`config.mk`:
```
export PLATFORM = ihp-sg13g2
export DESIGN_NAME = ram_port_arbiter
export DESIGN_NICKNAME = d
export VERILOG_FILES = /design/src/rtl/ram_arb_pkg.sv /design/src/rtl/rr_arbiter.sv /design/src/rtl/ram_port_arbiter.sv
export SDC_FILE = /design/constraint.sdc
export NUM_CORES = 1
export LEC_CHECK = 0
export ABC_AREA = 1
export BUFFER_PORTS_ARGS = -buffer_cell sg13g2_buf_2
export CAP_MARGIN = 20
export CELL_PAD_IN_SITES_DETAIL_PLACEMENT = 0
export CELL_PAD_IN_SITES_GLOBAL_PLACEMENT = 2
export CORE_MARGIN = 20
export CORE_UTILIZATION = 13
export DETAILED_ROUTE_END_ITERATION = 6
export PLACE_DENSITY = 0.8
export REMOVE_ABC_BUFFERS = 1
export SLEW_MARGIN = 20
export SYNTH_ARGS = -nofsm -noshare
export SYNTH_HDL_FRONTEND = slang
export SYNTH_SLANG_ARGS = --single-unit
```
`constraint.sdc`:
```
create_clock -name clk -period 0.8 [get_ports clk]
set_input_delay 0.12 -clock clk [delete_from_list [all_inputs] [get_ports clk]]
set_output_delay 0.12 -clock clk [all_outputs]
set_load 0.01 [all_outputs]
```
`src/rtl/ram_arb_pkg.sv`:
```
// ram_arb_pkg: shared helpers for the RAM port arbiter.
// Optional write-to-read forwarding is compiled in with RAM_ARB_WR_FWD_EN.
package ram_arb_pkg;

    // Index width for N requesters; never narrower than one bit.
    function automatic int idw_of(input int n);
        return (n <= 2) ? 1 : $clog2(n);
    endfunction

    // Data returned for a read whose address lies outside the RAM.
    localparam int RD_OOR_DATA = 0;

endpackage

```
`src/rtl/rr_arbiter.sv`:
```
// rr_arbiter: N-way round-robin arbiter with a same-cycle grant.
// The search starts at ptr and wraps; ptr moves past the winner when adv is
// high. Used unchanged with or without RAM_ARB_WR_FWD_EN.
module rr_arbiter
    import ram_arb_pkg::*;
#(
    parameter int N  = 2,
    parameter int IW = idw_of(N)
) (
    input  logic          clk,
    input  logic          rst_n,
    input  logic [N-1:0]  req,
    input  logic          adv,
    output logic [N-1:0]  gnt,
    output logic [IW-1:0] idx
);

    logic [IW-1:0] r_ptr;
    logic [N-1:0]  w_gnt;
    logic [IW-1:0] w_idx;
    logic [IW-1:0] w_cand;

    // Scan from ptr+N-1 down to ptr so the candidate nearest ptr wins last.
    always_comb begin
        w_gnt  = '0;
        w_idx  = '0;
        w_cand = '0;
        for (int k = N - 1; k >= 0; k--) begin
            w_cand = IW'((int'(r_ptr) + k) % N);
            if (req[w_cand]) begin
                w_gnt = N'(1) << w_cand;
                w_idx = w_cand;
            end
        end
    end

    // Pointer moves one past the winner; it holds when nothing is granted.
    always_ff @(posedge clk or negedge rst_n) begin
        if (!rst_n) begin
            r_ptr <= '0;
        end else if (adv) begin
            r_ptr <= (w_idx == IW'(N - 1)) ? '0 : w_idx + 1'b1;
        end
    end

    assign gnt = w_gnt;
    assign idx = w_idx;

endmodule

```
`src/rtl/ram_port_arbiter.sv`:
```
// ram_port_arbiter: shares the write port (A) and the read port (B) of a
// simple dual-port RAM among NREQ writers and NREQ readers, and returns
// tagged read responses one cycle after the grant.
// Define RAM_ARB_WR_FWD_EN to forward same-cycle write data to a colliding
// read; without it the RAM's read-first (old) data is returned.
module ram_port_arbiter
    import ram_arb_pkg::*;
#(
    parameter  int WIDTH = 16,
    parameter  int DEPTH = 1024,
    parameter  int NREQ  = 2,
    localparam int AW    = $clog2(DEPTH),
    localparam int IDW   = idw_of(NREQ)
) (
    input  logic                 clk,
    input  logic                 rst_n,
    // write requesters
    input  logic [NREQ-1:0]       wr_req,
    input  logic [NREQ*AW-1:0]    wr_addr,
    input  logic [NREQ*WIDTH-1:0] wr_data,
    output logic [NREQ-1:0]       wr_gnt,
    // read requesters
    input  logic [NREQ-1:0]       rd_req,
    input  logic [NREQ*AW-1:0]    rd_addr,
    output logic [NREQ-1:0]       rd_gnt,
    // read responses
    output logic                  rd_valid,
    output logic [IDW-1:0]        rd_id,
    output logic [WIDTH-1:0]      rd_data,
    // RAM port A (write)
    output logic                  ram_write_en_a,
    output logic [AW-1:0]         ram_addr_a,
    output logic [WIDTH-1:0]      ram_data_in_a,
    // RAM port B (read)
    output logic                  ram_read_en_b,
    output logic [AW-1:0]         ram_addr_b,
    input  logic [WIDTH-1:0]      ram_data_out_b
);

    localparam logic [AW:0] DEPTH_C = (AW + 1)'(DEPTH);

    logic [NREQ-1:0]  w_wr_gnt_raw;
    logic [NREQ-1:0]  w_rd_gnt_raw;
    logic [NREQ-1:0]  w_wr_gnt;
    logic [NREQ-1:0]  w_rd_gnt;
    logic [IDW-1:0]   w_wr_idx;
    logic [IDW-1:0]   w_rd_idx;
    logic             w_wr_any;
    logic             w_rd_any;
    logic [AW-1:0]    w_wr_addr_sel;
    logic [WIDTH-1:0] w_wr_data_sel;
    logic [AW-1:0]    w_rd_addr_sel;
    logic             w_wr_inr;
    logic             w_rd_inr;
    logic [WIDTH-1:0] w_rd_mem;

    logic             r_rd_valid;
    logic [IDW-1:0]   r_rd_id;
    logic             r_rd_oor;

    // ------------------------------------------------------------------
    // Arbiters. Grants are masked during reset so nothing reaches the RAM.
    // ------------------------------------------------------------------
    rr_arbiter #(.N(NREQ), .IW(IDW)) u_wr_arb (
        .clk   (clk),
        .rst_n (rst_n),
        .req   (wr_req),
        .adv   (w_wr_any),
        .gnt   (w_wr_gnt_raw),
        .idx   (w_wr_idx)
    );

    rr_arbiter #(.N(NREQ), .IW(IDW)) u_rd_arb (
        .clk   (clk),
        .rst_n (rst_n),
        .req   (rd_req),
        .adv   (w_rd_any),
        .gnt   (w_rd_gnt_raw),
        .idx   (w_rd_idx)
    );

    assign w_wr_gnt = rst_n ? w_wr_gnt_raw : '0;
    assign w_rd_gnt = rst_n ? w_rd_gnt_raw : '0;
    assign w_wr_any = |w_wr_gnt;
    assign w_rd_any = |w_rd_gnt;
    assign wr_gnt   = w_wr_gnt;
    assign rd_gnt   = w_rd_gnt;

    // ------------------------------------------------------------------
    // Winner muxes and range checks.
    // ------------------------------------------------------------------
    assign w_wr_addr_sel = wr_addr[int'(w_wr_idx) * AW +: AW];
    assign w_wr_data_sel = wr_data[int'(w_wr_idx) * WIDTH +: WIDTH];
    assign w_rd_addr_sel = rd_addr[int'(w_rd_idx) * AW +: AW];

    assign w_wr_inr = ({1'b0, w_wr_addr_sel} < DEPTH_C);
    assign w_rd_inr = ({1'b0, w_rd_addr_sel} < DEPTH_C);

    // Out-of-range accesses are still granted but never enable the RAM.
    assign ram_write_en_a = w_wr_any & w_wr_inr;
    assign ram_addr_a     = w_wr_any ? w_wr_addr_sel : '0;
    assign ram_data_in_a  = w_wr_any ? w_wr_data_sel : '0;

    assign ram_read_en_b  = w_rd_any & w_rd_inr;
    assign ram_addr_b     = w_rd_any ? w_rd_addr_sel : '0;

    // ------------------------------------------------------------------
    // Response tag stage, aligned with the RAM's one-cycle read.
    // ------------------------------------------------------------------
    // Capture valid, requester id and the out-of-range flag for every grant.
    always_ff @(posedge clk or negedge rst_n) begin
        if (!rst_n) begin
            r_rd_valid <= 1'b0;
            r_rd_id    <= '0;
            r_rd_oor   <= 1'b0;
        end else begin
            r_rd_valid <= w_rd_any;
            r_rd_id    <= w_rd_idx;
            r_rd_oor   <= w_rd_any & ~w_rd_inr;
        end
    end

`ifdef RAM_ARB_WR_FWD_EN
    logic             w_fwd_hit;
    logic             r_fwd_hit;
    logic [WIDTH-1:0] r_fwd_data;

    // Both ports enabled implies both addresses are in range.
    assign w_fwd_hit = ram_write_en_a & ram_read_en_b & (ram_addr_a == ram_addr_b);

    // Hold the colliding write data so the read sees the new value.
    always_ff @(posedge clk or negedge rst_n) begin
        if (!rst_n) begin
            r_fwd_hit  <= 1'b0;
            r_fwd_data <= '0;
        end else begin
            r_fwd_hit <= w_fwd_hit;
            if (w_fwd_hit) begin
                r_fwd_data <= ram_data_in_a;
            end
        end
    end

    assign w_rd_mem = r_fwd_hit ? r_fwd_data : ram_data_out_b;
`else
    assign w_rd_mem = ram_data_out_b;
`endif

    assign rd_valid = r_rd_valid;
    assign rd_id    = r_rd_id;
    assign rd_data  = r_rd_oor ? WIDTH'(RD_OOR_DATA) : w_rd_mem;

endmodule

```
`ihp-sg13g2_excerpts/config.mk`:
```
# Excerpt of ihp-sg13g2/config.mk
# The design's config.mk overrides what is set with ?=.
export DONT_USE_CELLS += \
sg13g2_lgcp_1 \
sg13g2_sighold \
sg13g2_slgcp_1 \
sg13g2_dfrbp_2
export IO_PLACER_V ?= Metal2
export IO_PLACER_H ?= Metal3
export MIN_ROUTING_LAYER    ?= Metal2
export MAX_ROUTING_LAYER    ?= Metal5
```
`ihp-sg13g2_excerpts/tech.lef`:
```
# Excerpt of ihp-sg13g2/lef/sg13g2_tech.lef
LAYER Metal1
  TYPE ROUTING ;
  DIRECTION HORIZONTAL ;
  PITCH 0.42 ;
  WIDTH 0.16 ;
END Metal1
LAYER Metal2
  TYPE ROUTING ;
  DIRECTION VERTICAL ;
  PITCH 0.48 ;
  WIDTH 0.20 ;
END Metal2
LAYER Metal3
  TYPE ROUTING ;
  DIRECTION HORIZONTAL ;
  PITCH 0.42 ;
  WIDTH 0.20 ;
END Metal3
LAYER Metal4
  TYPE ROUTING ;
  DIRECTION VERTICAL ;
  PITCH 0.48 ;
  WIDTH 0.20 ;
END Metal4
LAYER Metal5
  TYPE ROUTING ;
  DIRECTION HORIZONTAL ;
  PITCH 0.42 ;
  WIDTH 0.20 ;
END Metal5
# Excerpt of ihp-sg13g2/lef/sg13g2_stdcell.lef
SITE CoreSite
  CLASS CORE ;
  SIZE 0.48 BY 3.78 ;
END CoreSite
```
`ihp-sg13g2_excerpts/setRC.tcl`:
```
# Excerpt of ihp-sg13g2/setRC.tcl
# Resistance in kohm and capacitance in pF, per um of wire. Final timing uses extracted values instead.
set_layer_rc -layer Metal2 -resistance 2.53519E-03 -capacitance 1.69121E-04
set_layer_rc -layer Metal3 -resistance 1.54329E-03 -capacitance 1.82832E-04
set_layer_rc -layer Metal4 -resistance 6.31424E-04 -capacitance 1.66454E-04
set_layer_rc -layer Metal5 -resistance 6.84051E-04 -capacitance 8.57431E-05
set_wire_rc -signal -resistance 2.07259E-03 -capacitance 1.73072E-04
set_wire_rc -clock -resistance 2.48603E-03 -capacitance 1.44812E-04
```
`ihp-sg13g2_excerpts/cells.lib`:
```
/* An excerpt, not the whole library; the values are those that the flow read. Cells: for some kinds
   of gate, the type with the most total area after synthesis of run 1. It also covers part of the
   worst setup path after layout of run 1. Delay tables are given for some arcs of that path, cut to
   the rows and columns near its slews and loads. Further tables are examples, with their first few
   index points only. Other cells, attributes and tables are omitted. */
/* ihp-sg13g2/lib/sg13g2_stdcell_typ_1p20V_25C.lib */
library (sg13g2_stdcell_typ_1p20V_25C) {
  delay_model : table_lookup;
  capacitive_load_unit (1,pf);
  leakage_power_unit : "1pW";
  time_unit : "1ns";
  voltage_unit : "1V";
  nom_temperature : 25;
  nom_voltage : 1.2;
  operating_conditions (sg13g2_stdcell_typ_1p20V_25C) {
    process : 1;
    temperature : 25;
    voltage : 1.2;
  }
  power_lut_template (POWER_7x7ds1) {
    variable_1 : input_transition_time;
    variable_2 : total_output_net_capacitance;
  }
  lu_table_template (TIMING_DELAY_7x7ds1) {
    variable_1 : input_net_transition;
    variable_2 : total_output_net_capacitance;
  }
  cell (sg13g2_a21oi_1) {
    area : 9.072;
    cell_leakage_power : 114.477;
    pin (Y) {
      direction : "output";
      function : "!((A1*A2)+B1)";
      max_capacitance : 0.3;
    }
    pin (A1) {
      direction : "input";
      capacitance : 0.00301392;
    }
    pin (A2) {
      direction : "input";
      capacitance : 0.00304949;
    }
    pin (B1) {
      direction : "input";
      capacitance : 0.00287829;
    }
  }
  cell (sg13g2_buf_1) {
    area : 7.2576;
    cell_leakage_power : 110.317;
    pin (X) {
      direction : "output";
      function : "A";
      max_capacitance : 0.3;
    }
    pin (A) {
      direction : "input";
      capacitance : 0.00226339;
    }
  }
  cell (sg13g2_buf_16) {
    area : 45.36;
    pin (X) {
      direction : "output";
      function : "A";
      max_capacitance : 4.8;
      timing () {
        related_pin : "A";
        timing_sense : positive_unate;
        timing_type : combinational;
        cell_rise (TIMING_DELAY_7x7ds1) {
          index_1 ("0.0186, 0.0966");
          index_2 ("0.001, 0.3744, 0.624");
          values ( \
            "0.0559696, 0.129942, 0.174003", \
            "0.09361, 0.168776, 0.212744" \
          );
        }
      }
    }
    pin (A) {
      direction : "input";
      capacitance : 0.0170499;
    }
  }
  cell (sg13g2_buf_8) {
    area : 23.5872;
    pin (X) {
      direction : "output";
      function : "A";
      max_capacitance : 2.4;
      timing () {
        related_pin : "A";
        timing_sense : positive_unate;
        timing_type : combinational;
        cell_rise (TIMING_DELAY_7x7ds1) {
          index_1 ("0.0186, 0.0966, 0.174");
          index_2 ("0.001, 0.1872");
          values ( \
            "0.0558704, 0.128711", \
            "0.0936785, 0.167695", \
            "0.118276, 0.194256" \
          );
        }
      }
    }
    pin (A) {
      direction : "input";
      capacitance : 0.00856578;
    }
  }
  cell (sg13g2_dfrbpq_1) {
    area : 48.9888;
    cell_leakage_power : 510.516;
    pin (Q) {
      direction : "output";
      function : "IQ";
      max_capacitance : 0.3;
    }
    pin (CLK) {
      direction : "input";
      capacitance : 0.00276968;
    }
    pin (D) {
      direction : "input";
      capacitance : 0.00141962;
    }
    pin (RESET_B) {
      direction : "input";
      capacitance : 0.00508666;
    }
    ff (IQ,IQN) {
      clear : "RESET_B'";
      clocked_on : "CLK";
      next_state : "D";
    }
  }
  cell (sg13g2_dfrbpq_2) {
    area : 50.8032;
    pin (Q) {
      direction : "output";
      function : "IQ";
      max_capacitance : 0.6;
      timing () {
        related_pin : "CLK";
        timing_sense : non_unate;
        timing_type : rising_edge;
        cell_rise (TIMING_DELAY_7x7ds1) {
          index_1 ("0.0186, 0.0966");
          index_2 ("0.001, 0.0468");
          values ( \
            "0.167479, 0.239245", \
            "0.205028, 0.276785" \
          );
        }
      }
    }
    pin (CLK) {
      direction : "input";
      capacitance : 0.00277906;
    }
    pin (D) {
      direction : "input";
      capacitance : 0.00142328;
    }
    pin (RESET_B) {
      direction : "input";
      capacitance : 0.00513072;
    }
    ff (IQ,IQN) {
      clear : "RESET_B'";
      clocked_on : "CLK";
      next_state : "D";
    }
  }
  cell (sg13g2_inv_1) {
    area : 5.4432;
    cell_leakage_power : 63.0032;
    pin (Y) {
      direction : "output";
      function : "!(A)";
      max_capacitance : 0.3;
      internal_power () {
        related_pin : "A";
        rise_power (POWER_7x7ds1) {
          index_1 ("0.0186, 0.0966");
          index_2 ("0.001, 0.0234");
          values ( \
            "0.00151837, 0.00195253", \
            "0.00151792, 0.00171085" \
          );
        }
      }
    }
    pin (A) {
      direction : "input";
      capacitance : 0.00286745;
    }
  }
  cell (sg13g2_inv_2) {
    area : 7.2576;
    pin (Y) {
      direction : "output";
      function : "!(A)";
      max_capacitance : 0.6;
      timing () {
        related_pin : "A";
        timing_sense : negative_unate;
        timing_type : combinational;
        cell_rise (TIMING_DELAY_7x7ds1) {
          index_1 ("0.0186, 0.0966");
          index_2 ("0.001, 0.0468");
          values ( \
            "0.0178818, 0.0843021", \
            "0.0336635, 0.126716" \
          );
        }
        cell_fall (TIMING_DELAY_7x7ds1) {
          index_1 ("0.0186, 0.0966");
          index_2 ("0.001, 0.0468");
          values ( \
            "0.0173028, 0.0716669", \
            "0.0342181, 0.117249" \
          );
        }
      }
    }
    pin (A) {
      direction : "input";
      capacitance : 0.00567488;
    }
  }
  cell (sg13g2_nand2_2) {
    area : 10.8864;
    pin (Y) {
      direction : "output";
      function : "!(A*B)";
      max_capacitance : 0.6;
      timing () {
        related_pin : "A";
        timing_sense : negative_unate;
        timing_type : combinational;
        cell_rise (TIMING_DELAY_7x7ds1) {
          index_1 ("0.0186, 0.0966");
          index_2 ("0.001, 0.0468, 0.078");
          values ( \
            "0.0204448, 0.0866931, 0.130066", \
            "0.0389719, 0.129352, 0.17423" \
          );
        }
      }
      timing () {
        related_pin : "B";
        timing_sense : negative_unate;
        timing_type : combinational;
        cell_rise (TIMING_DELAY_7x7ds1) {
          index_1 ("0.0186, 0.0966, 0.174");
          index_2 ("0.001, 0.0468, 0.078");
          values ( \
            "0.0246127, 0.0903247, 0.133784", \
            "0.0487727, 0.133504, 0.17829", \
            "0.0611994, 0.168046, 0.21761" \
          );
        }
      }
    }
    pin (A) {
      direction : "input";
      capacitance : 0.00559162;
    }
    pin (B) {
      direction : "input";
      capacitance : 0.00571313;
    }
  }
  cell (sg13g2_nand3_1) {
    area : 9.072;
    cell_leakage_power : 87.1848;
    pin (Y) {
      direction : "output";
      function : "!(A*B*C)";
      max_capacitance : 0.3;
      internal_power () {
        related_pin : "C";
        rise_power (POWER_7x7ds1) {
          index_1 ("0.0186, 0.0966, 0.174");
          index_2 ("0.001, 0.0234");
          values ( \
            "0.00232837, 0.00234017", \
            "0.00211818, 0.00223454", \
            "0.00217747, 0.0021787" \
          );
        }
      }
    }
    pin (A) {
      direction : "input";
      capacitance : 0.00287977;
    }
    pin (B) {
      direction : "input";
      capacitance : 0.00300949;
    }
    pin (C) {
      direction : "input";
      capacitance : 0.00297917;
    }
  }
}
```
# Cells and area after synthesis of run 1, for the excerpt's cell types
synth_cells_by_type:
  columns: ["lib_cell", "count", "total_area_um2"]
  rows:
  - ["nand3_1", 76, 689.5]
  - ["inv_1", 45, 244.9]
  - ["buf_1", 27, 196.0]
  - ["dfrbpq_1", 4, 196.0]
  - ["buf_8", 2, 47.2]
  - ["nand2_2", 3, 32.7]
  - ["a21oi_1", 2, 18.1]
  - ["other types (3)", 82, 602.4]
  - ["total", 241, 2026.7]

# Cell delays on the worst setup path of the routed design of run 1
# Loads are pin plus wire capacitance. Wire resistance can move a delay away from a plain table lookup.
layout_launch:
  kind: "register -> output"
  launch_clk_at_ns: 0.1546
layout_path_arcs:
  columns: ["lib_cell", "pins", "edge_in_out", "wire_delay_in_ns", "in_slew_ns", "fanout", "load_pF", "cell_delay_ns"]
  rows:
  - ["dfrbpq_2", "CLK -> Q", "rise -> rise", 0.0000, 0.0290, 2, 0.0138, 0.1925]
  - ["inv_2", "A -> Y", "rise -> fall", 0.0001, 0.0414, 2, 0.0092, 0.0334]
  - ["nand2_2", "A -> Y", "fall -> rise", 0.0001, 0.0232, 3, 0.0141, 0.0408]
  - ["nand3_1", "A -> Y", "rise -> fall", 0.0001, 0.0429, 2, 0.0098, 0.1071]
  - ["nand2_2", "B -> Y", "fall -> rise", 0.0001, 0.1041, 5, 0.0366, 0.1169]
  - ["buf_8", "A -> X", "rise -> rise", 0.0007, 0.0994, 2, 0.0362, 0.1085]
  - ["buf_16", "A -> X", "rise -> rise", 0.0003, 0.0338, 6, 0.0419, 0.0713]
  - ["nand2_2", "B -> Y", "rise -> fall", 0.0004, 0.0246, 1, 0.0062, 0.0467]
  - ["inv_2", "A -> Y", "fall -> rise", 0.0000, 0.0353, 1, 0.0122, 0.0387]
  - ["buf_8", "A -> X", "rise -> rise", 0.0002, 0.0337, 1, 0.0181, 0.0698]
layout_path_end:
  t_arrival_ns: 0.9828
  t_required_ns: 0.6800
  setup_slack_ns: -0.3028

==> summary.md, run 1 <==
| Metric | Value |
|---|---|
| Area of the multi-input gates | `0.001415 mm^2` |
| Ports | `approximately 150` |
| Layout overhead on the synthesized area | `97.05%` |
| Max-fanout violation count | `0` |
| Register area | `197.8 um^2` |
| CP Launch Type | `register` |
| Placed Cells | `380` |
| Root Buffer | `buf_4` |
| First-pass GRT wire length | `13260 um` |
| Chip width | `164.9 um` |
| Internal power | `~1000 uW` |
| Antenna violations before repair | `0` |
| Power Total | `1581 uW` |
| CTS tree | `done` |
| WL per Instance | `24.63 um` |
| Cell Rows | `32` |
| Sequential share of power | `19.4%` |
| Hpwl dp | `~8000 um` |
| Fillers | `1112` |
| Setup TNS Final | `-9521 ps` |
| Sw Ratio | `between 30% and 40%` |
| Outcome | `complete, but fails checks` |
| Pwr per Cell Area | `approximately 400 mW/mm^2` |
| Die ar. | `0.02718 mm^2` |
| Post-Syn Instances | `around 240` |
| Initial drt markers | `between 90 and 100` |
| Vias in the first global route | `about 2000` |
| Unrepaired setup endpoints after global routing | `yes` |
| Overall Global Routing Usage | `4.358%` |
| Initial Util | `13.48%` |
| Hold Crit Class | `input pin to asynchronous set/reset pin` |
| Non-Filler Instances | `390` |
| F_max | `906.8 MHz` |
| YS warnings | `1` |
| Num CTS Buffers | `3` |
| Clock skew | `2.928 ps` |
| Maximum VDD drop | `approximately 3.5 mV` |
| CP startpoint | `u_wr_arb.r_ptr` |
| Fin. Hold Viols | `0` |
| Well Taps | `0` |
| Share of the yosys chip area belonging to registers | `9.669%` |
| Lkg Pwr | `roughly 0.7 uW` |
| R2r worst-path depth | `7` |
| Syn avg cell area | `around 8.4 um^2` |
| Post-synth cell types | `10` |
| Worst slew pin tran | `174.9 ps` |
| Critical path type | `register to output port` |
| Drt via density | `4.779` |
| Fin. max-slew vios | `0` |
| Via count | `1864` |
| Hold buffers post-CTS | `0` |
| Largest net degree at the start of global routing | `9` |
| Remaining DRCs | `0` |
| Port Buffers | `121` |
| Synth Cell Area | `0.002027 mm^2` |
| Total wire length | `9605 um` |
| Clock Tree Buf Depth | `2` |
| Congestion Overflow GR | `0` |
| CORE AREA | `0.01504 mm^2` |
| Tcrit/Tclk final | `137.8%` |
| # H-tree levels | `1` |
| WP data arrival | `980 ps` |
| Failing checks | `negative setup slack` |
| Combinational share of power | `68.4%` |
| Reg-to-Reg Start | `u_rd_arb.r_ptr` |
| Remaining antenna violation count | `0` |
| Die height | `roughly 160 um` |
| Switching pwr | `between 500 and 600 uW` |
| Critical path peak fanout | `6` |
| Worst-skew pair later-pin latency | `150 ps` |
| Clock-pin slew on the worst setup and hold paths | `about 30 ps` |
| Nets | `486` |
| Most frequent cells in the layout | `buf_2 (118), nand3_1 (76), nand2_1 (53), buf_8 (29), nand2_2 (28)` |
| Reg2reg end | `rd_valid` |
| CP Capture Type | `output port` |
| Worst slack, placed | `-167.7 ps` |
| Drt pass-1 iters | `4` |
| Final setup viols | `42` |
| Clock share of power | `12.2%` |
| Max Cap Viol | `0` |
| Most common cell after layout, fill and taps aside | `buf_2` |
| GPL Wtd Cong | `0.5943` |
| Critical Path RT | `680 ps` |
| Rel. slew slack | `93.02%` |
| Share of cells above drive strength 1 | `between 50 and 60%` |
| Clk sinks | `4` |
| #FFs+latches synth | `4` |
| R2R Setup Slk | `10 ps` |
| # diodes | `0` |
| Setup ws final | `-302.8 ps` |
| Final Critical Period | `1103 ps` |
## logic make-up after synthesis
group / after synthesis / synth area share, %
flops: 4 / 9.669
compound gates: 2 / 0.8953
buf+inv: 76 / 24.98
simple gates: 159 / 64.46
## cell usage after synthesis (all sizes together)
master | number | area share, %
buf | 31 | 13
dfrbpq | 4 | 9.7
a21oi | 2 | 0.90
nand2b | 2 | 0.90
nand2 | 81 | 30
nand3 | 76 | 34
inv | 45 | 12
## layer usage
metal | up-vias | part of all wire, % | global-route usage [%] | wire length [um]
Metal1 | 1033 | - | - | -
Metal3 | 24 | 48 | 7.674 | 4648
Metal2 | 807 | 51 | 9.956 | 4876
Metal5 | - | 0 | 0 | 0
Metal4 | 0 | 0.82 | 0.03386 | 79
## stage by stage
stage / instance area, um^2 / hold WS (ps) / util (%)
after floorplan: 1765 / 203.1 / -
after global placement: 3398 / 240.3 / 22.60
after detailed placement: 3398 / 240.3 / 22.60
after CTS: 3774 / 195.6 / 25.10
after global routing: 3993 / 198.2 / 26.56
final: 3993 / 194.6 / 26.56
## layout make-up
class	count	area share [%]
Multi-Input combinational cell	161	35.44
Inverter	45	7.042
Timing Repair Buffer	177	51.48
Clock buffer	3	1.090
Sequential cell	4	4.952
## power by group through the flow
stage                     logic, uW  clock network [uW]  registers, uW
after floorplan                 327                   0            306
after global placement          852                   0            305
after detailed placement        852                   0            305
after CTS                       990                 201            307
after global routing           1180                 214            309
final                          1080                 193            306
## critical path, cell delays in order (launching register included)
cell	delay (ps)
dfrbpq_2	190
inv_2	30
nand2_2	40
nand3_1	110
nand2_2	120
buf_8	110
buf_16	70
nand2_2	50
inv_2	40
buf_8	70
## worst max-delay path by stage
stage | endpoint | slack (ps) | cells past startpoint
finish | ram_data_in_a[1] | -300 | 9
global route | ram_data_in_a[1] | -380 | 9
CTS | ram_data_in_a[14] | -300 | 8
detailed placement | ram_addr_a[1] | -170 | 8
global placement | ram_data_in_a[9] | -160 | 9
floorplan | ram_addr_a[0] | -240 | 6
## registers in the layout, indices dropped and copies added (netlist names)
signal	cells
rd_id	1
rd_valid	1
u_rd_arb.r_ptr	1
u_wr_arb.r_ptr	1
## timing repair
| item | 4_1_cts | 5_1_grt |
|---|---|---|
| pin swaps | 23 | 6 |
| gates cloned | 0 | 0 |
| endpoints found under the setup margin | 43 | 43 |
| resized for setup | 51 | 28 |
| setup buffers | 9 | 5 |
Note: power is estimated with default switching activity, not from simulation.
==> run 2, diff against run 1 <==
ABC_AREA = default   (was 1)
CELL_PAD_IN_SITES_DETAIL_PLACEMENT = 1   (was 0)
CELL_PAD_IN_SITES_GLOBAL_PLACEMENT = 1   (was 2)
CORE_UTILIZATION = 19   (was 13)
PLACE_DENSITY = 0.84   (was 0.8)
==> run 2 against run 1 <==
  * Largest cell class unchanged
  * Critical path type unchanged
  * Global-route usage up 2.1 points
  * Routed wire length decreased by 2.0%
  * Cell count shrank 20%
  * The run still ends with negative setup slack unresolved
  * Via count decreased by 8.3%
  * First-iteration DRC count is 33% lower
  * Setup slack improved by 130 ps
  * Clock-buffer cell count did not move
==> summary.md, run 2 <==
| Metric | Value |
|---|---|
| Max Cap Viol | `0 (unchanged)` |
| Setup TNS Final | `-5534 ps (+3987 ps)` |
| Tcrit/Tclk final | `121.7% (-16 points)` |
| Final Critical Period | `973.5 ps (-129.3 ps)` |
| Hold Crit Class | `input pin to output port` |
| Total wire length | `9410 um (-2.0%)` |
| Initial Util | `19.64% (+6.2 points)` |
| Top post-synthesis cells by count | `o21ai_1 (39), nand2_1 (38), nand4_1 (36)` |
| Syn avg cell area | `10.59 um^2 (+26%)` |
| Fin. max-slew vios | `0 (unchanged)` |
| Switching pwr | `438.5 uW (-20%)` |
| Setup ws final | `-173.5 ps (+129.3 ps)` |
| CORE AREA | `0.009163 mm^2 (-39%)` |
| # diodes | `0 (unchanged)` |
| Post-synth cell types | `17 (+7)` |
| Clock share of power | `14.4% (+2.2 points)` |
| Outcome | `complete, but fails checks` |
| Ranking of synthesized cells by area | `nand4_1 (22%), o21ai_1 (20%), nand2_1 (15%), dfrbpq_1 (11%), buf_1 (6.9%)` |
| Cell Rows | `25 (-22%)` |
| Rel. slew slack | `94.59% (+1.6 points)` |
| CP Capture Type | `output port` |
| Pwr per Cell Area | `403.1 mW/mm^2 (+1.8%)` |
| Fillers | `762 (-31%)` |
| Root Buffer | `buf_4` |
| Num CTS Buffers | `3 (unchanged)` |
| Remaining DRCs | `0 (unchanged)` |
| Hpwl dp | `8201 um (-0.39%)` |
| Share of cells above drive strength 1 | `53.99% (+2.2 points)` |
| Internal power | `881.9 uW (-15%)` |
| Fin. Hold Viols | `0 (unchanged)` |
| Ports | `154 (unchanged)` |
| Lkg Pwr | `0.3563 uW (-50%)` |
| Nets | `409 (-16%)` |
| Max-fanout violation count | `0 (unchanged)` |
| Die ar. | `0.01886 mm^2 (-31%)` |
| Unrepaired setup endpoints after global routing | `yes` |
| Via count | `1709 (-8.3%)` |
| CP Launch Type | `register` |
| Failing checks | `negative setup slack` |
| Power Total | `1321 uW (-16%)` |
| Drt pass-1 iters | `4 (unchanged)` |
| Most frequent cells in the layout | `buf_2 (133), o21ai_1 (39), nand2_1 (36), nand4_1 (36), buf_1 (20)` |
| Synth top area share | `21.77% (-12 points)` |
| Clock-pin slew on the worst setup and hold paths | `30 ps (about the same)` |
| Most common cell after layout, fill and taps aside | `buf_2` |
| Reg2reg end | `u_wr_arb.r_ptr` |
| Overall Global Routing Usage | `6.409% (+2.1 points)` |
| Chip width | `137.3 um (-17%)` |
| Reg-to-Reg Start | `u_wr_arb.r_ptr` |
| Critical Path RT | `680 ps (about the same)` |
| Layout overhead on the synthesized area | `82.06%` |
| First-pass GRT wire length | `13490 um (+1.7%)` |
| WL per Instance | `30.06 um (+22%)` |
| Die height | `137.3 um (-17%)` |
| F_max | `1027 MHz (+13%)` |
| Worst slew pin tran | `135.6 ps (-39.30 ps)` |
| Clk sinks | `4 (unchanged)` |
| CP startpoint | `u_wr_arb.r_ptr` |
| GPL Wtd Cong | `0.6261 (+5.4%)` |
| YS warnings | `1 (unchanged)` |
| Critical path endpoint | `ram_addr_a[1]` |
| Clock Tree Buf Depth | `2 (unchanged)` |
| Final hold slack | `240.1 ps (+45.47 ps)` |
| Worst-skew pair later-pin latency | `150 ps (about the same)` |
| Most common cell in the netlist | `o21ai_1` |
| Leading area contributor after synthesis | `nand4_1` |
| Sequential share of power | `24.0% (+4.6 points)` |
| Maximum VDD drop | `13.05 mV (+270%)` |
| R2R Setup Slk | `20 ps (about the same)` |
| Post-Syn Instances | `170 (-29%)` |
| WP data arrival | `850 ps (-130 ps)` |
| Largest net degree at the start of global routing | `9 (unchanged)` |
| Share of the yosys chip area belonging to registers | `10.89% (+1.2 points)` |
| Drt via density | `5.460 (+14%)` |
| Top FF cell, synth | `dfrbpq_1` |
| Sw Ratio | `33.20% (-1.3 points)` |
| Hold buffers post-CTS | `0 (unchanged)` |
| Critical path type | `register to output port` |
| Initial drt markers | `62 (-33%)` |
| R2r worst-path depth | `6 (-1)` |
| Synth Cell Area | `0.001800 mm^2 (-11%)` |
| Final setup viols | `40 (-4.8%)` |
| CTS tree | `done` |
| Vias in the first global route | `1827 (-7.7%)` |
| Remaining antenna violation count | `0 (unchanged)` |
| Clock skew | `0.002012 ps (-2.926 ps)` |
| Area of the multi-input gates | `0.001136 mm^2 (-20%)` |
| Port Buffers | `121 (unchanged)` |
| Critical path peak fanout | `8 (+2)` |
| Register area | `199.6 um^2 (+0.92%)` |
| Combinational share of power | `61.6% (-6.8 points)` |
| Well Taps | `0 (unchanged)` |
| Congestion Overflow GR | `0 (unchanged)` |
| # H-tree levels | `1 (unchanged)` |
| #FFs+latches synth | `4 (unchanged)` |
| Antenna violations before repair | `0 (unchanged)` |
==> run 2: metrics by stage <==
step / worst slack, ps / cells / util (%) / cell area [um^2]
after floorplan: -445.7 / 134 / - / 1354
after global placement: -81.44 / 302 / 32.55 / 2983
after detailed placement: -143.1 / 302 / 32.55 / 2983
after CTS: -176.8 / 310 / 35.13 / 3219
after global routing: -258.4 / 313 / 35.76 / 3277
final: -173.5 / 313 / 35.76 / 3277
==> run 2: cells by family (layout without fill, tap and decap cells) <==
logic type,count (synthesis),in the layout,share of synthesized area (%)
flops,4,4,10.89
simple gates,80,80,40.22
compound gates,43,43,21.67
buf+inv,43,186,27.22
==> run 2: worst min path at each step <==
stage	startpoint	to	slack [ps]	cells past startpoint
final	ram_data_out_b[14]	rd_data[14]	240	0
after global routing	ram_data_out_b[10]	rd_data[10]	240	0
after CTS	rd_req[1]	rd_valid	230	3
after detailed placement	ram_data_out_b[0]	rd_data[0]	240	0
after global placement	ram_data_out_b[0]	rd_data[0]	240	0
after floorplan	rst_n	u_rd_arb.r_ptr	190	1
==> run 2: routing by layer <==
metal | share of wire [%] | routed length (um) | vias to the layer above | GRT usage [%]
Metal4 | 1.5 | 140 | 0 | 0
Metal3 | 51 | 4811 | 23 | 11.68
Metal2 | 47 | 4458 | 807 | 14.19
Metal5 | 0 | 0 | - | 0
Metal1 | - | - | 879 | -
==> run 2: layout make-up <==
type / count / share of cell area, %
clock buffers: 3 / 1.329
inverters: 7 / 1.495
multi-input cells: 123 / 34.66
flip-flops and latches: 4 / 6.091
repair buffers: 176 / 56.42
==> run 2: worst max-delay path: stages, from the launching register on <==
cell and delay, ps:
dfrbpq_2 190, o21ai_1 100, buf_4 150, buf_8 90
o21ai_1 70, buf_2 100
==> run 2: power groups by stage <==
stage	Sequential [uW]	Combinational [uW]	Clock, uW
2_1_floorplan	311	204	0
3_3_place_gp	313	680	0
3_5_place_dp	313	700	0
4_1_cts	317	791	199
5_1_grt	320	879	214
6_report	317	813	191
==> run 2: timing repair <==
| action | 4_1_cts | 5_1_grt |
|---|---|---|
| gates resized for setup | 26 | 7 |
| pin swaps | 53 | 6 |
| endpoints found under the setup margin | 41 | 42 |
| setup buffers | 5 | 3 |
==> run 3, diff against run 2 <==
RECOVER_POWER = 100   (was default)
==> run 3 against run 2 <==
  * The flow still finishes with violations (negative setup slack)
  * Largest power group unchanged
  * Setup slack is essentially flat
  * Critical path type unchanged
  * Register-to-register slack is essentially flat
  * Worst hold slack is the same
  * Cell area shrank 0.66%
==> summary.md, run 3 (synthesized netlist as in run 2, its figures left out) <==
| Metric | Value |
|---|---|
| Outcome | `complete, but fails checks` |
| Failing checks | `negative setup slack` |
| Sequential share of power | `24.0% (about the same)` |
| Final core occ | `35.52% (-0.24 points)` |
| Cell Rows | `25 (unchanged)` |
| Levels on crit path | `5 (unchanged)` |
| Reg-to-Reg Start | `u_wr_arb.r_ptr` |
| Largest net degree at the start of global routing | `9 (unchanged)` |
| Layout overhead on the synthesized area | `80.85%` |
| Clock Tree Buf Depth | `2 (unchanged)` |
| Total wire length | `9428 um (+0.19%)` |
| Vias in the first global route | `1827 (unchanged)` |
| Hpwl dp | `8201 um (unchanged)` |
| Remaining antenna violation count | `0 (unchanged)` |
| Share of cells above drive strength 1 | `51.76% (-2.2 points)` |
| Most frequent CP cell | `o21ai_1` |
| # H-tree levels | `1 (unchanged)` |
| Initial drt markers | `52 (-16%)` |
| Drt via density | `5.466 (+0.12%)` |
| Nets | `409 (unchanged)` |
| Congestion Overflow GR | `0 (unchanged)` |
| CP bufs+invs | `3 (unchanged)` |
| Antenna violations before repair | `0 (unchanged)` |
| Max-fanout violation count | `0 (unchanged)` |
| Root Buffer | `buf_4` |
| Most frequent cells in the layout | `buf_2 (129), o21ai_1 (39), nand2_1 (38), nand4_1 (36), buf_1 (25)` |
| Hold Crit Class | `input pin to output port` |
| Most common cell after layout, fill and taps aside | `buf_2` |
| Port Buffers | `121 (unchanged)` |
| Top delay family on crit path | `buffers and inverters` |
| Critical path type | `register to output port` |
| Overall Global Routing Usage | `6.409% (unchanged)` |
| Initial Util | `19.64% (unchanged)` |
| Final Critical Period | `973.6 ps (+0.08800 ps)` |
| GPL Wtd Cong | `0.6261 (unchanged)` |
| Placed Cells | `302 (unchanged)` |
| Final setup viols | `40 (unchanged)` |
| Drt pass-1 iters | `4 (unchanged)` |
| Fin. Hold Viols | `0 (unchanged)` |
| CORE AREA | `0.009163 mm^2 (unchanged)` |
| Well Taps | `0 (unchanged)` |
| Switching pwr | `436.4 uW (-0.47%)` |
| Clock-pin slew on the worst setup and hold paths | `30 ps (about the same)` |
| Chip width | `137.3 um (unchanged)` |
| Die ar. | `0.01886 mm^2 (unchanged)` |
| Slowest cell delay on critical path | `190 ps (about the same)` |
| Worst hold path cell count | `0 (unchanged)` |
| Clock skew | `0.002012 ps (unchanged)` |
| Rel. slew slack | `93.76% (-0.83 points)` |
| Hold_sp | `ram_data_out_b[14]` |
| Setup ws final | `-173.6 ps (-0.08800 ps)` |
| Critical path peak fanout | `8 (unchanged)` |
| Fin. max-slew vios | `0 (unchanged)` |
| Pwr per Cell Area | `403.3 mW/mm^2 (about the same)` |
| Max Cap Viol | `0 (unchanged)` |
| F_max | `1027 MHz (about the same)` |
| WP data arrival | `850 ps (about the same)` |
| Layer with the highest usage | `Metal2` |
| Lkg Pwr | `0.3572 uW (+0.25%)` |
| Sw Ratio | `33.25% (+0.044 points)` |
| Setup TNS Final | `-5954 ps (-420.3 ps)` |
| First-pass GRT wire length | `13490 um (unchanged)` |
| Maximum VDD drop | `13.13 mV (+0.57%)` |
| Critical Path RT | `680 ps (about the same)` |
| Worst-skew pair later-pin latency | `150 ps (about the same)` |
| # diodes | `0 (unchanged)` |
| Internal power | `876.0 uW (-0.67%)` |
| Hold endpoint | `rd_data[14]` |
| Combinational share of power | `61.4% (-0.2 points)` |
| Global routing usage on Metal3 | `11.68% (unchanged)` |
| Num CTS Buffers | `3 (unchanged)` |
| CP max-delay cell | `dfrbpq_2` |
| GR Util Metal2 | `14.19% (unchanged)` |
| CP Launch Type | `register` |
| Cell Chain, Critical Path | `o21ai_1, buf_4, buf_8, o21ai_1, buf_2` |
| Worst slew pin tran | `156.3 ps (+20.74 ps)` |
| Ports | `154 (unchanged)` |
| Reg2reg end | `u_wr_arb.r_ptr` |
| Die height | `137.3 um (unchanged)` |
| Clock share of power | `14.5% (about the same)` |
| R2R Setup Slk | `10 ps (about the same)` |
| Via count | `1711 (+0.12%)` |
| Fillers | `763 (+0.13%)` |
| Global Route Metal4 Usage | `0% (unchanged)` |
| Non-Filler Instances | `313 (unchanged)` |
| CTS tree | `done` |
| Tcrit/Tclk final | `121.7% (about the same)` |
| Unrepaired setup endpoints after global routing | `yes` |
| R2r worst-path depth | `6 (unchanged)` |
| Remaining DRCs | `0 (unchanged)` |
| WL per Instance | `30.12 um (+0.19%)` |
| Clk sinks | `4 (unchanged)` |
| CP Capture Type | `output port` |
run 3: power groups by stage:
stage	clock (uW)	sequential, uW	combinational, uW
3_5_place_dp	0	313	700
3_3_place_gp	0	313	680
6_report	191	316	807
5_1_grt	214	318	871
2_1_floorplan	0	311	204
4_1_cts	199	317	791
run 3: layer usage:
layer,routed length [um],part of all wire (%)
Metal5,0,0
Metal4,133,1.4
Metal3,4806,51
Metal2,4488,48
run 3: through the flow:
step	area (um^2)	power (uW)	hold WS, ps	setup WS (ps)
2_1_floorplan	1354	514.7	191.6	-445.7
3_3_place_gp	2983	992.8	240.3	-81.44
3_5_place_dp	2983	1013	240.3	-143.1
4_1_cts	3219	1307	227.7	-176.8
5_1_grt	3255	1404	240.3	-258.4
6_report	3255	1313	240.1	-173.6
run 3: worst max path at each step:
stage	slack [ps]	to	start
after global routing	-260	ram_addr_a[7]	u_wr_arb.r_ptr
after global placement	-80	ram_addr_a[4]	u_wr_arb.r_ptr
after CTS	-180	ram_addr_a[7]	u_wr_arb.r_ptr
after floorplan	-450	ram_addr_a[0]	u_wr_arb.r_ptr
final	-170	ram_addr_a[1]	u_wr_arb.r_ptr
after detailed placement	-140	ram_data_in_a[3]	wr_req[0]
run 3: area by class of cell:
class | instances | area (um^2) | area share (%)
inverters | 7 | 48.99 | 1.505
clock buffers | 3 | 43.55 | 1.338
repair buffers | 176 | 1834 | 56.35
flip-flops and latches | 4 | 199.6 | 6.132
multi-input cells | 123 | 1129 | 34.67
run 3: worst reg2reg max path, delay by kind of cell (launching register included):
kind	cells	stage delay, ps
buf+inv	4	290
compound gates	1	50
flops	1	200
simple gates	1	130
run 3: what timing repair did:
item | 4_1_cts | 5_1_grt
hold buffers | 0 | 0
setup buffers | 5 | 3
endpoints found under the setup margin | 41 | 42
resized for setup | 26 | 7
pin swaps | 53 | 6
gates cloned | 0 | 0
